===== config.mk =====
export PLATFORM = ihp-sg13g2
export DESIGN_NAME = mux_scan_n
export DESIGN_NICKNAME = d
export VERILOG_FILES = /design/src/rtl/mux_scan_pkg.sv /design/src/rtl/mux_scan_n_tick.sv /design/src/rtl/mux_scan_n.sv
export SDC_FILE = /design/constraint.sdc
export NUM_CORES = 1
export LEC_CHECK = 0
export BUFFER_PORTS_ARGS = -buffer_cell sg13g2_buf_2
export CAP_MARGIN = 5
export CORE_MARGIN = 20
export CORE_UTILIZATION = 35
export DETAILED_ROUTE_END_ITERATION = 6
export HOLD_SLACK_MARGIN = 0.12
export PLACE_DENSITY = 0.56
export SLEW_MARGIN = 30
export SYNTH_ARGS = -nofsm -noshare
export SYNTH_HDL_FRONTEND = slang
export SYNTH_SLANG_ARGS = --single-unit

===== constraint.sdc =====
create_clock -name clk -period 3.7 [get_ports clk]
set_input_delay 0.74 -clock clk [delete_from_list [all_inputs] [get_ports clk]]
set_output_delay 0.74 -clock clk [all_outputs]
set_load 0.02 [all_outputs]

===== src/rtl/mux_scan_pkg.sv =====
// Shared definitions for the scanning N-channel multiplexer.
package mux_scan_pkg;

    localparam logic MODE_MANUAL = 1'b0;
    localparam logic MODE_SCAN   = 1'b1;

    // Upper bound on channel count supported by the one-hot helper.
    localparam int unsigned MAX_CHANNELS = 64;

    function automatic logic [MAX_CHANNELS-1:0] onehot(input int unsigned idx);
        onehot = MAX_CHANNELS'(1) << idx;
    endfunction

endpackage


===== src/rtl/mux_scan_n_tick.sv =====
// Dwell counter: tick marks the last cycle of a channel's dwell period.
module scan_tick_gen #(
    parameter int unsigned DWELL = 1000
) (
    input  logic clk,
    input  logic reset,
    input  logic enable,
    input  logic clear,
    output logic tick
);

    localparam int unsigned CNT_W = (DWELL > 1) ? $clog2(DWELL) : 1;

    logic [CNT_W-1:0] dwell;

    assign tick = (dwell == CNT_W'(DWELL - 1));

    always_ff @(posedge clk) begin
        if (reset || clear) begin
            dwell <= '0;
        end else if (enable) begin
            dwell <= tick ? '0 : dwell + CNT_W'(1);
        end
    end

endmodule


===== src/rtl/mux_scan_n.sv =====
// N-channel registered multiplexer with manual select and timed auto-scan.
module mux_scan_n
    import mux_scan_pkg::*;
#(
    parameter  int unsigned WIDTH    = 4,
    parameter  int unsigned CHANNELS = 4,
    parameter  int unsigned DWELL    = 1000,
    localparam int unsigned SEL_W    = $clog2(CHANNELS)
) (
    input  logic                      clk,
    input  logic                      reset,
    input  logic                      mode,
    input  logic [SEL_W-1:0]          sel,
    input  logic                      hold,
    input  logic [CHANNELS*WIDTH-1:0] data_in,
    output logic [WIDTH-1:0]          data_out,
    output logic [SEL_W-1:0]          ch_idx,
    output logic [CHANNELS-1:0]       ch_onehot,
    output logic                      wrap,
    output logic                      sel_err
);

    logic             tick;
    logic             scan_en;
    logic             dwell_clr;
    logic [SEL_W-1:0] idx_next;
    logic             wrap_next;
    logic             sel_err_next;

    // Counter runs only while scanning; manual mode keeps it parked at zero
    // so a later switch to scan gives the current channel a full dwell.
    assign scan_en   = (mode == MODE_SCAN) && !hold;
    assign dwell_clr = (mode == MODE_MANUAL) && !hold;

    scan_tick_gen #(
        .DWELL (DWELL)
    ) u_tick (
        .clk    (clk),
        .reset  (reset),
        .enable (scan_en),
        .clear  (dwell_clr),
        .tick   (tick)
    );

    always_comb begin
        idx_next     = ch_idx;
        wrap_next    = 1'b0;
        sel_err_next = 1'b0;
        if (!hold) begin
            if (mode == MODE_MANUAL) begin
                if (32'(sel) < CHANNELS) begin
                    idx_next = sel;
                end else begin
                    sel_err_next = 1'b1;
                end
            end else if (tick) begin
                if (ch_idx == SEL_W'(CHANNELS - 1)) begin
                    idx_next  = '0;
                    wrap_next = 1'b1;
                end else begin
                    idx_next = ch_idx + SEL_W'(1);
                end
            end
        end
    end

    // ch_idx doubles as the channel index state.
    always_ff @(posedge clk) begin
        if (reset) begin
            ch_idx    <= '0;
            ch_onehot <= '0;
            data_out  <= '0;
            wrap      <= 1'b0;
            sel_err   <= 1'b0;
        end else begin
            ch_idx    <= idx_next;
            ch_onehot <= CHANNELS'(onehot(32'(idx_next)));
            data_out  <= data_in[32'(idx_next)*WIDTH +: WIDTH];
            wrap      <= wrap_next;
            sel_err   <= sel_err_next;
        end
    end

endmodule


==> results.ini, run 1 <==
[status]
outcome = finished clean

[floorplan]
n_tap_cell = 0
rows = 19
core_mm2 = 0.00552
die_area_mm2 = 0.0137
num_io_pins = 34
die_y_um = 117
die_x_um = 117
start_util_pct = 37.8

[placement]
placement.io_buffers = 32
routabilityCongestion = 0.499
dp_hpwl_mm = 2.98
place_inst = 165

[clock_network]
ctsHoldBuffers = 0
cts_buffer_depth = 2
cts.sinks = 21
cts_setup_buffers = 0
clkLatencyLatePin_ns = 0.19
cts-resized-gates = 0
clkTransAtPathRegs_ns = 0.04
cts_inserted_buffers = 5
cts-htree-levels = 2
cts_tree = built
cts-root-buf = buf_4

[power]
power_per_cell_area_mw_per_mm2 = 185
netSwitchingFraction_pct = 16.4
leakage_uw = 0.194
clkPwrFrac_pct = 22.0
switchingPower_uw = 77.1
power_frac_comb_pct = 10.1
power_frac_seq_pct = 67.9
p_int_uw = 394
irDropWorstVdd_uv = 960

[timing]
slew_viol_final = 0
final.period_utilization_pct = 55.0
fin_crit_ns = 2.03
worstMarginPinSlew_ns = 0.326
fin_tns_setup_ns = 0
skew_ns = 0.00691
finalSetupViolCount = 0
rsz0062_at_grt = false
maxClockFrequency_ghz = 0.492
relSlewSlack_pct = 87.0
hold_viol_final = 0
drv_fanout = 0

[global_route]
grt_pass1_vias = 937
grt_overflow_total = 0
antenna_found_initial = 0
grt_pass1_wl_mm = 5.67
track_usage_pct = 3.79
grt_max_degree = 9

[layout]
fin_util_pct = 46.1
drive_gt1_share_pct = 26.6
synthToLayoutAreaGrowth_pct = 22.1
final_cells = 173
nNetsFinal = 194
layout.cells.most_common = buf_2
antenna_cells = 0
mostFrequentLayoutCells = buf_2, dfrbpq_1, tiehi, nor2_1, and2_1

[synth]
synth_warnings = 1
ys_ff_latch = 21
synth_cell_types = 35
synth_seq_area_share_pct = 49.4
syn_inst = 115
avgSynthCellArea_um2 = 18.1
syn_area_mm2 = 0.00208

[detailed_routing]
ant_nets = 0
routedWlPerCell_um = 20.9
drt_first_pass_iters = 4
drcViolationCount = 0
drtIter0Drc = 23
wl_mm = 3.61
dr_total_vias = 890
vias_per_cell = 5.14

[setup_path]
worstRegToRegCells = 7
critPathRequiredTime_ns = 3.77
start_kind = input port
cp_max_fo = 8
rr_startpoint = u_tick.dwell[5]
slowest_stage = a221oi_1
crit_type = in2reg
worst_path_largest_cell_delay_ns = 0.28
end_kind = flop
path_cells = buf_2 > buf_1 > nor2b_2 > and3_1 > a221oi_1 > buf_1 > mux2_2 > and2_1 > a21o_1
arrival_ns = 2.10
reg2reg_slack_ns = 2.01
reg2reg_to = data_out[2]
cp_common_cell = buf_1

[worst_hold_path]
min_from = u_tick.dwell[8]
whs_path_depth = 2
hold_class = reg2reg
hold-path-endpoint = u_tick.dwell[8]

[run]
drv_cap = 0

## power groups by stage
stage / Clock, uW / Combinational (uW) / Sequential [uW]
finish: 104 / 47.6 / 320
global route: 117 / 52.0 / 320
CTS: 110 / 48.1 / 320
detailed placement: 0 / 47.9 / 324
global placement: 0 / 47.5 / 324
floorplan: 0 / 30.0 / 328
## sequential cells by signal, indices dropped and copies added (netlist names)
name and count:
data_out 4, u_tick.dwell 10, wrap 1, ch_idx 2, ch_onehot 4
## synth_stat cells (all sizes together)
| cell type | number | area (um2) |
|---|---|---|
| dfrbpq | 21 | 1030 |
| nor2 | 13 | 98.0 |
| and2 | 10 | 90.7 |
| mux2 | 9 | 171 |
| nand2 | 8 | 58.1 |
| nor2b | 7 | 67.1 |
| a21o | 6 | 76.2 |
| buf | 5 | 85.3 |
| nor3 | 5 | 52.6 |
| and3 | 4 | 50.8 |
| a21oi | 3 | 27.2 |
| and4 | 3 | 45.4 |
| xnor2 | 3 | 43.5 |
| xor2 | 3 | 43.5 |
| nand2b | 2 | 18.1 |
| nand4 | 2 | 21.8 |
| o21ai | 2 | 18.1 |
| a221oi | 1 | 14.5 |
| a22oi | 1 | 10.8 |
| inv | 1 | 5.44 |
| nand3 | 1 | 9.07 |
| nand3b | 1 | 12.7 |
| nor4 | 1 | 10.9 |
| or2 | 1 | 9.07 |
| tiehi | 1 | 7.26 |
| tielo | 1 | 7.26 |
## routing by layer
layer	part of all wire, %	routed length (um)	track usage [%]	vias up
Metal2	57	2050	9.67	385
Metal1	-	-	-	499
Metal5	0	0	0	-
Metal3	42	1530	5.95	6
Metal4	0.75	27	0	0
## logic make-up (layout without fill, tap and decap cells)
kind of cell    count (synthesis)  after routing  synth area share (%)
simple gates                   58             58                  26.1
flops                          21             21                  49.4
compound gates                 13             13                  7.05
mux                             9              9                  8.19
xor+xnor                        6              6                  4.18
buf+inv                         6             44                  4.36
other cells                     2             22                 0.697
## worst max-delay path by stage
stage	start	end	slack, ns	cells after the start
5_1_grt	hold	data_out[2]	1.59	9
3_5_place_dp	hold	data_out[1]	1.47	9
3_3_place_gp	hold	data_out[1]	1.53	9
2_1_floorplan	hold	data_out[3]	1.94	9
6_report	hold	data_out[2]	1.67	9
4_1_cts	hold	data_out[2]	1.68	9
## area by class of cell
type	instances	area, um2
tie cells	22	160
flip-flops and latches	21	1030
clock inverters	3	16.3
multi-input cells	86	949
repair buffers	35	312
inverters	1	5.44
fillers	348	2970
clock buffers	5	72.6
## per-stage QoR
| stage | hold WS [ns] | setup slack, ns | power [uW] | instance area [um2] |
|---|---|---|---|---|
| after floorplan | 0.276 | 1.94 | 358 | 2230 |
| after global placement | 0.307 | 1.53 | 371 | 2450 |
| after detailed placement | 0.309 | 1.47 | 372 | 2450 |
| after CTS | 0.321 | 1.68 | 478 | 2540 |
| after global routing | 0.345 | 1.59 | 489 | 2540 |
| final | 0.311 | 1.67 | 471 | 2540 |
## critical path, delay by kind of cell
family / cells / cell delay, ns
compound gates: 2 / 0.38
buf+inv: 3 / 0.49
mux: 1 / 0.23
simple gates: 3 / 0.27
Power figures use the tool's default switching activity.
==> run 2: changes to the inputs <==
- ABC_AREA: default -> 1
- PLACE_DENSITY: 0.56 -> 0.58
- clock period: 3.7 -> 1.66 ns (I/O delays scaled with it)
==> results.ini, run 2 <==
[placement]
routabilityCongestion = 0.541  ; +8.5%
placement.io_buffers = 32  ; unchanged
dp_hpwl_mm = 3.25  ; +9.1%

[global_route]
grt_overflow_total = 0  ; unchanged
track_usage_pct = 4.13  ; +0.34 points
busiest_layer = Metal2
grt_use_metal3_pct = 7.01  ; +1.1 points
grt_pass1_vias = 994  ; +6.1%
grt_pass1_wl_mm = 6.23  ; +9.9%
use_metal4_pct = 0  ; unchanged
antenna_found_initial = 0  ; unchanged
grt_max_degree = 9  ; unchanged
grt_util_metal2_pct = 9.83  ; +0.16 points

[clock_network]
ctsHoldBuffers = 0  ; unchanged
cts.sinks = 21  ; unchanged
cts-resized-gates = 0  ; unchanged
clkTransAtPathRegs_ns = 0.04  ; about the same
cts-root-buf = buf_4
cts_buffer_depth = 2  ; unchanged
cts-htree-levels = 2  ; unchanged
cts_setup_buffers = 0  ; unchanged
clkLatencyLatePin_ns = 0.19  ; about the same
cts_tree = built
cts_inserted_buffers = 5  ; unchanged

[timing]
fin_crit_ns = 1.25
drv_fanout = 0  ; unchanged
relSlewSlack_pct = 88.2  ; +1.2 points
maxClockFrequency_ghz = 0.798
fin_tns_setup_ns = 0  ; unchanged
skew_ns = 0.00451  ; -0.00240 ns
worstMarginPinSlew_ns = 0.295  ; -0.0309 ns
hold_viol_final = 0  ; unchanged
final.period_utilization_pct = 75.5
slew_viol_final = 0  ; unchanged
finalSetupViolCount = 0  ; unchanged
rsz0062_at_grt = false

[synth]
synth_common_cells = dfrbpq_1, nand2_1, nor2_1
yosysTopAreaCellShare_pct = 48.7  ; -0.68 points
synth_cell_types = 21  ; -40%
yosys.area.top_type = dfrbpq_1
synth_warnings = 1  ; unchanged
ys_ff_latch = 21  ; unchanged
syn_inst = 142  ; +23%
yosysMostFrequentCell = dfrbpq_1
synth_area_leaders = dfrbpq_1, nand2_2, nand2_1
ys.flop_type = dfrbpq_1
syn_area_mm2 = 0.00211  ; +1.4%
avgSynthCellArea_um2 = 14.9  ; -18%
synth_seq_area_share_pct = 48.7  ; -0.68 points

[power]
irDropWorstVdd_uv = 2370  ; +150%
finalPower_uw = 1030  ; +120%
leakage_uw = 0.192  ; -1.1%
power_per_cell_area_mw_per_mm2 = 394  ; +110%

[setup_path]
critPathRequiredTime_ns = 1.73  ; -2.04 ns
path_delay_family = simple AND/OR/NAND/NOR gates
crit_buf_inv = 1  ; -2
end_kind = flop
slowest_stage = dfrbpq_1
path_cells = nand2_1 > nor2_1 > nand2_1 > nor3_2 > nor2b_2 > nand2_2 > buf_1 > nand2_2 > nand2_2 > nand2_1 > nand2_1
cp_common_cell = nand2_1
crit_type = reg2reg
worst_path_largest_cell_delay_ns = 0.21  ; -0.07 ns
arrival_ns = 1.32  ; -0.78 ns
start_kind = flop
cp_max_fo = 8  ; unchanged

[layout]
nNetsFinal = 224  ; +15%
antenna_cells = 0  ; unchanged
largest_register_ffs = 10  ; unchanged
mostFrequentLayoutCells = buf_2, dfrbpq_1, tiehi, nand2_1, nor2_1
drive_gt1_share_pct = 31.0  ; +4.4 points
top_register = u_tick.dwell
reg.largest.list = u_tick.dwell: 10 flops, ch_onehot: 4 flops, data_out: 4 flops
fillerInstances = 347  ; -0.29%
layout.cells.most_common = buf_2
synthToLayoutAreaGrowth_pct = 23.6

[floorplan]
num_io_pins = 34  ; unchanged
die_x_um = 118  ; +0.46%
core_mm2 = 0.00555  ; +0.62%
rows = 19  ; unchanged
die_area_mm2 = 0.0138  ; +0.92%
start_util_pct = 38.1  ; +0.29 points
n_tap_cell = 0  ; unchanged
die_y_um = 118  ; +0.46%

[run]
drv_cap = 0  ; unchanged

[detailed_routing]
drtIter0Drc = 40  ; +74%
drcViolationCount = 0  ; unchanged
routedWlPerCell_um = 19.1  ; -8.3%
drt_first_pass_iters = 4  ; unchanged
wl_mm = 3.88  ; +7.6%
ant_nets = 0  ; unchanged
dr_total_vias = 942  ; +5.8%
vias_per_cell = 4.64  ; -9.8%

[status]
outcome = finished clean

[worst_hold_path]
hold_class = in2reg

[run 2: per-stage QoR]
step                      std cells  util [%]  hold WS (ns)  worst slack [ns]  instance area [um2]
after floorplan                 162         -         0.288             0.522                 2260
after global placement          195      45.4         0.306             0.307                 2520
after detailed placement        195      45.4         0.315             0.250                 2520
after CTS                       203      47.0         0.300             0.396                 2610
after global routing            203      47.0         0.307             0.268                 2610
final                           203      47.0         0.304             0.407                 2610
[run 2: kinds of logic after synthesis]
kind of cell / share of synthesized area [%]
DFF: 48.7
buffers and inverters: 6.19
xor gates and xnor gates: 0.687
and+or+nand+nor: 40.9
other: 0.687
AOI/OAI and AO/OA: 2.84
[run 2: final timing paths]
path	start	to	slack [ns]	cells after the start
min reg2reg	u_tick.dwell[1]	u_tick.dwell[1]	0.33	2
max	u_tick.dwell[6]	data_out[0]	0.41	11
min	reset	ch_idx[0]	0.30	2
max reg2reg	u_tick.dwell[6]	data_out[0]	0.41	11
[run 2: metal layers]
metal / vias up / wire length, um
Metal5: - / 0
Metal4: 0 / 19
Metal3: 7 / 1840
Metal2: 367 / 2020
Metal1: 568 / -
[run 2: layout make-up]
| class | instances | area (um2) | area share, % |
|---|---|---|---|
| sequential | 21 | 1030 | 39.4 |
| inverter | 14 | 76.2 | 2.92 |
| tie | 22 | 160 | 6.12 |
| timing repair buffer | 36 | 319 | 12.2 |
| multi-input combinational | 102 | 938 | 35.9 |
| clock buffer | 5 | 72.6 | 2.78 |
| clock inverter | 3 | 16.3 | 0.625 |
[run 2: power breakdown]
part	internal, uW	switching (uW)
Combinational	39.3	55.0
Clock	116	111
Sequential	703	4.20
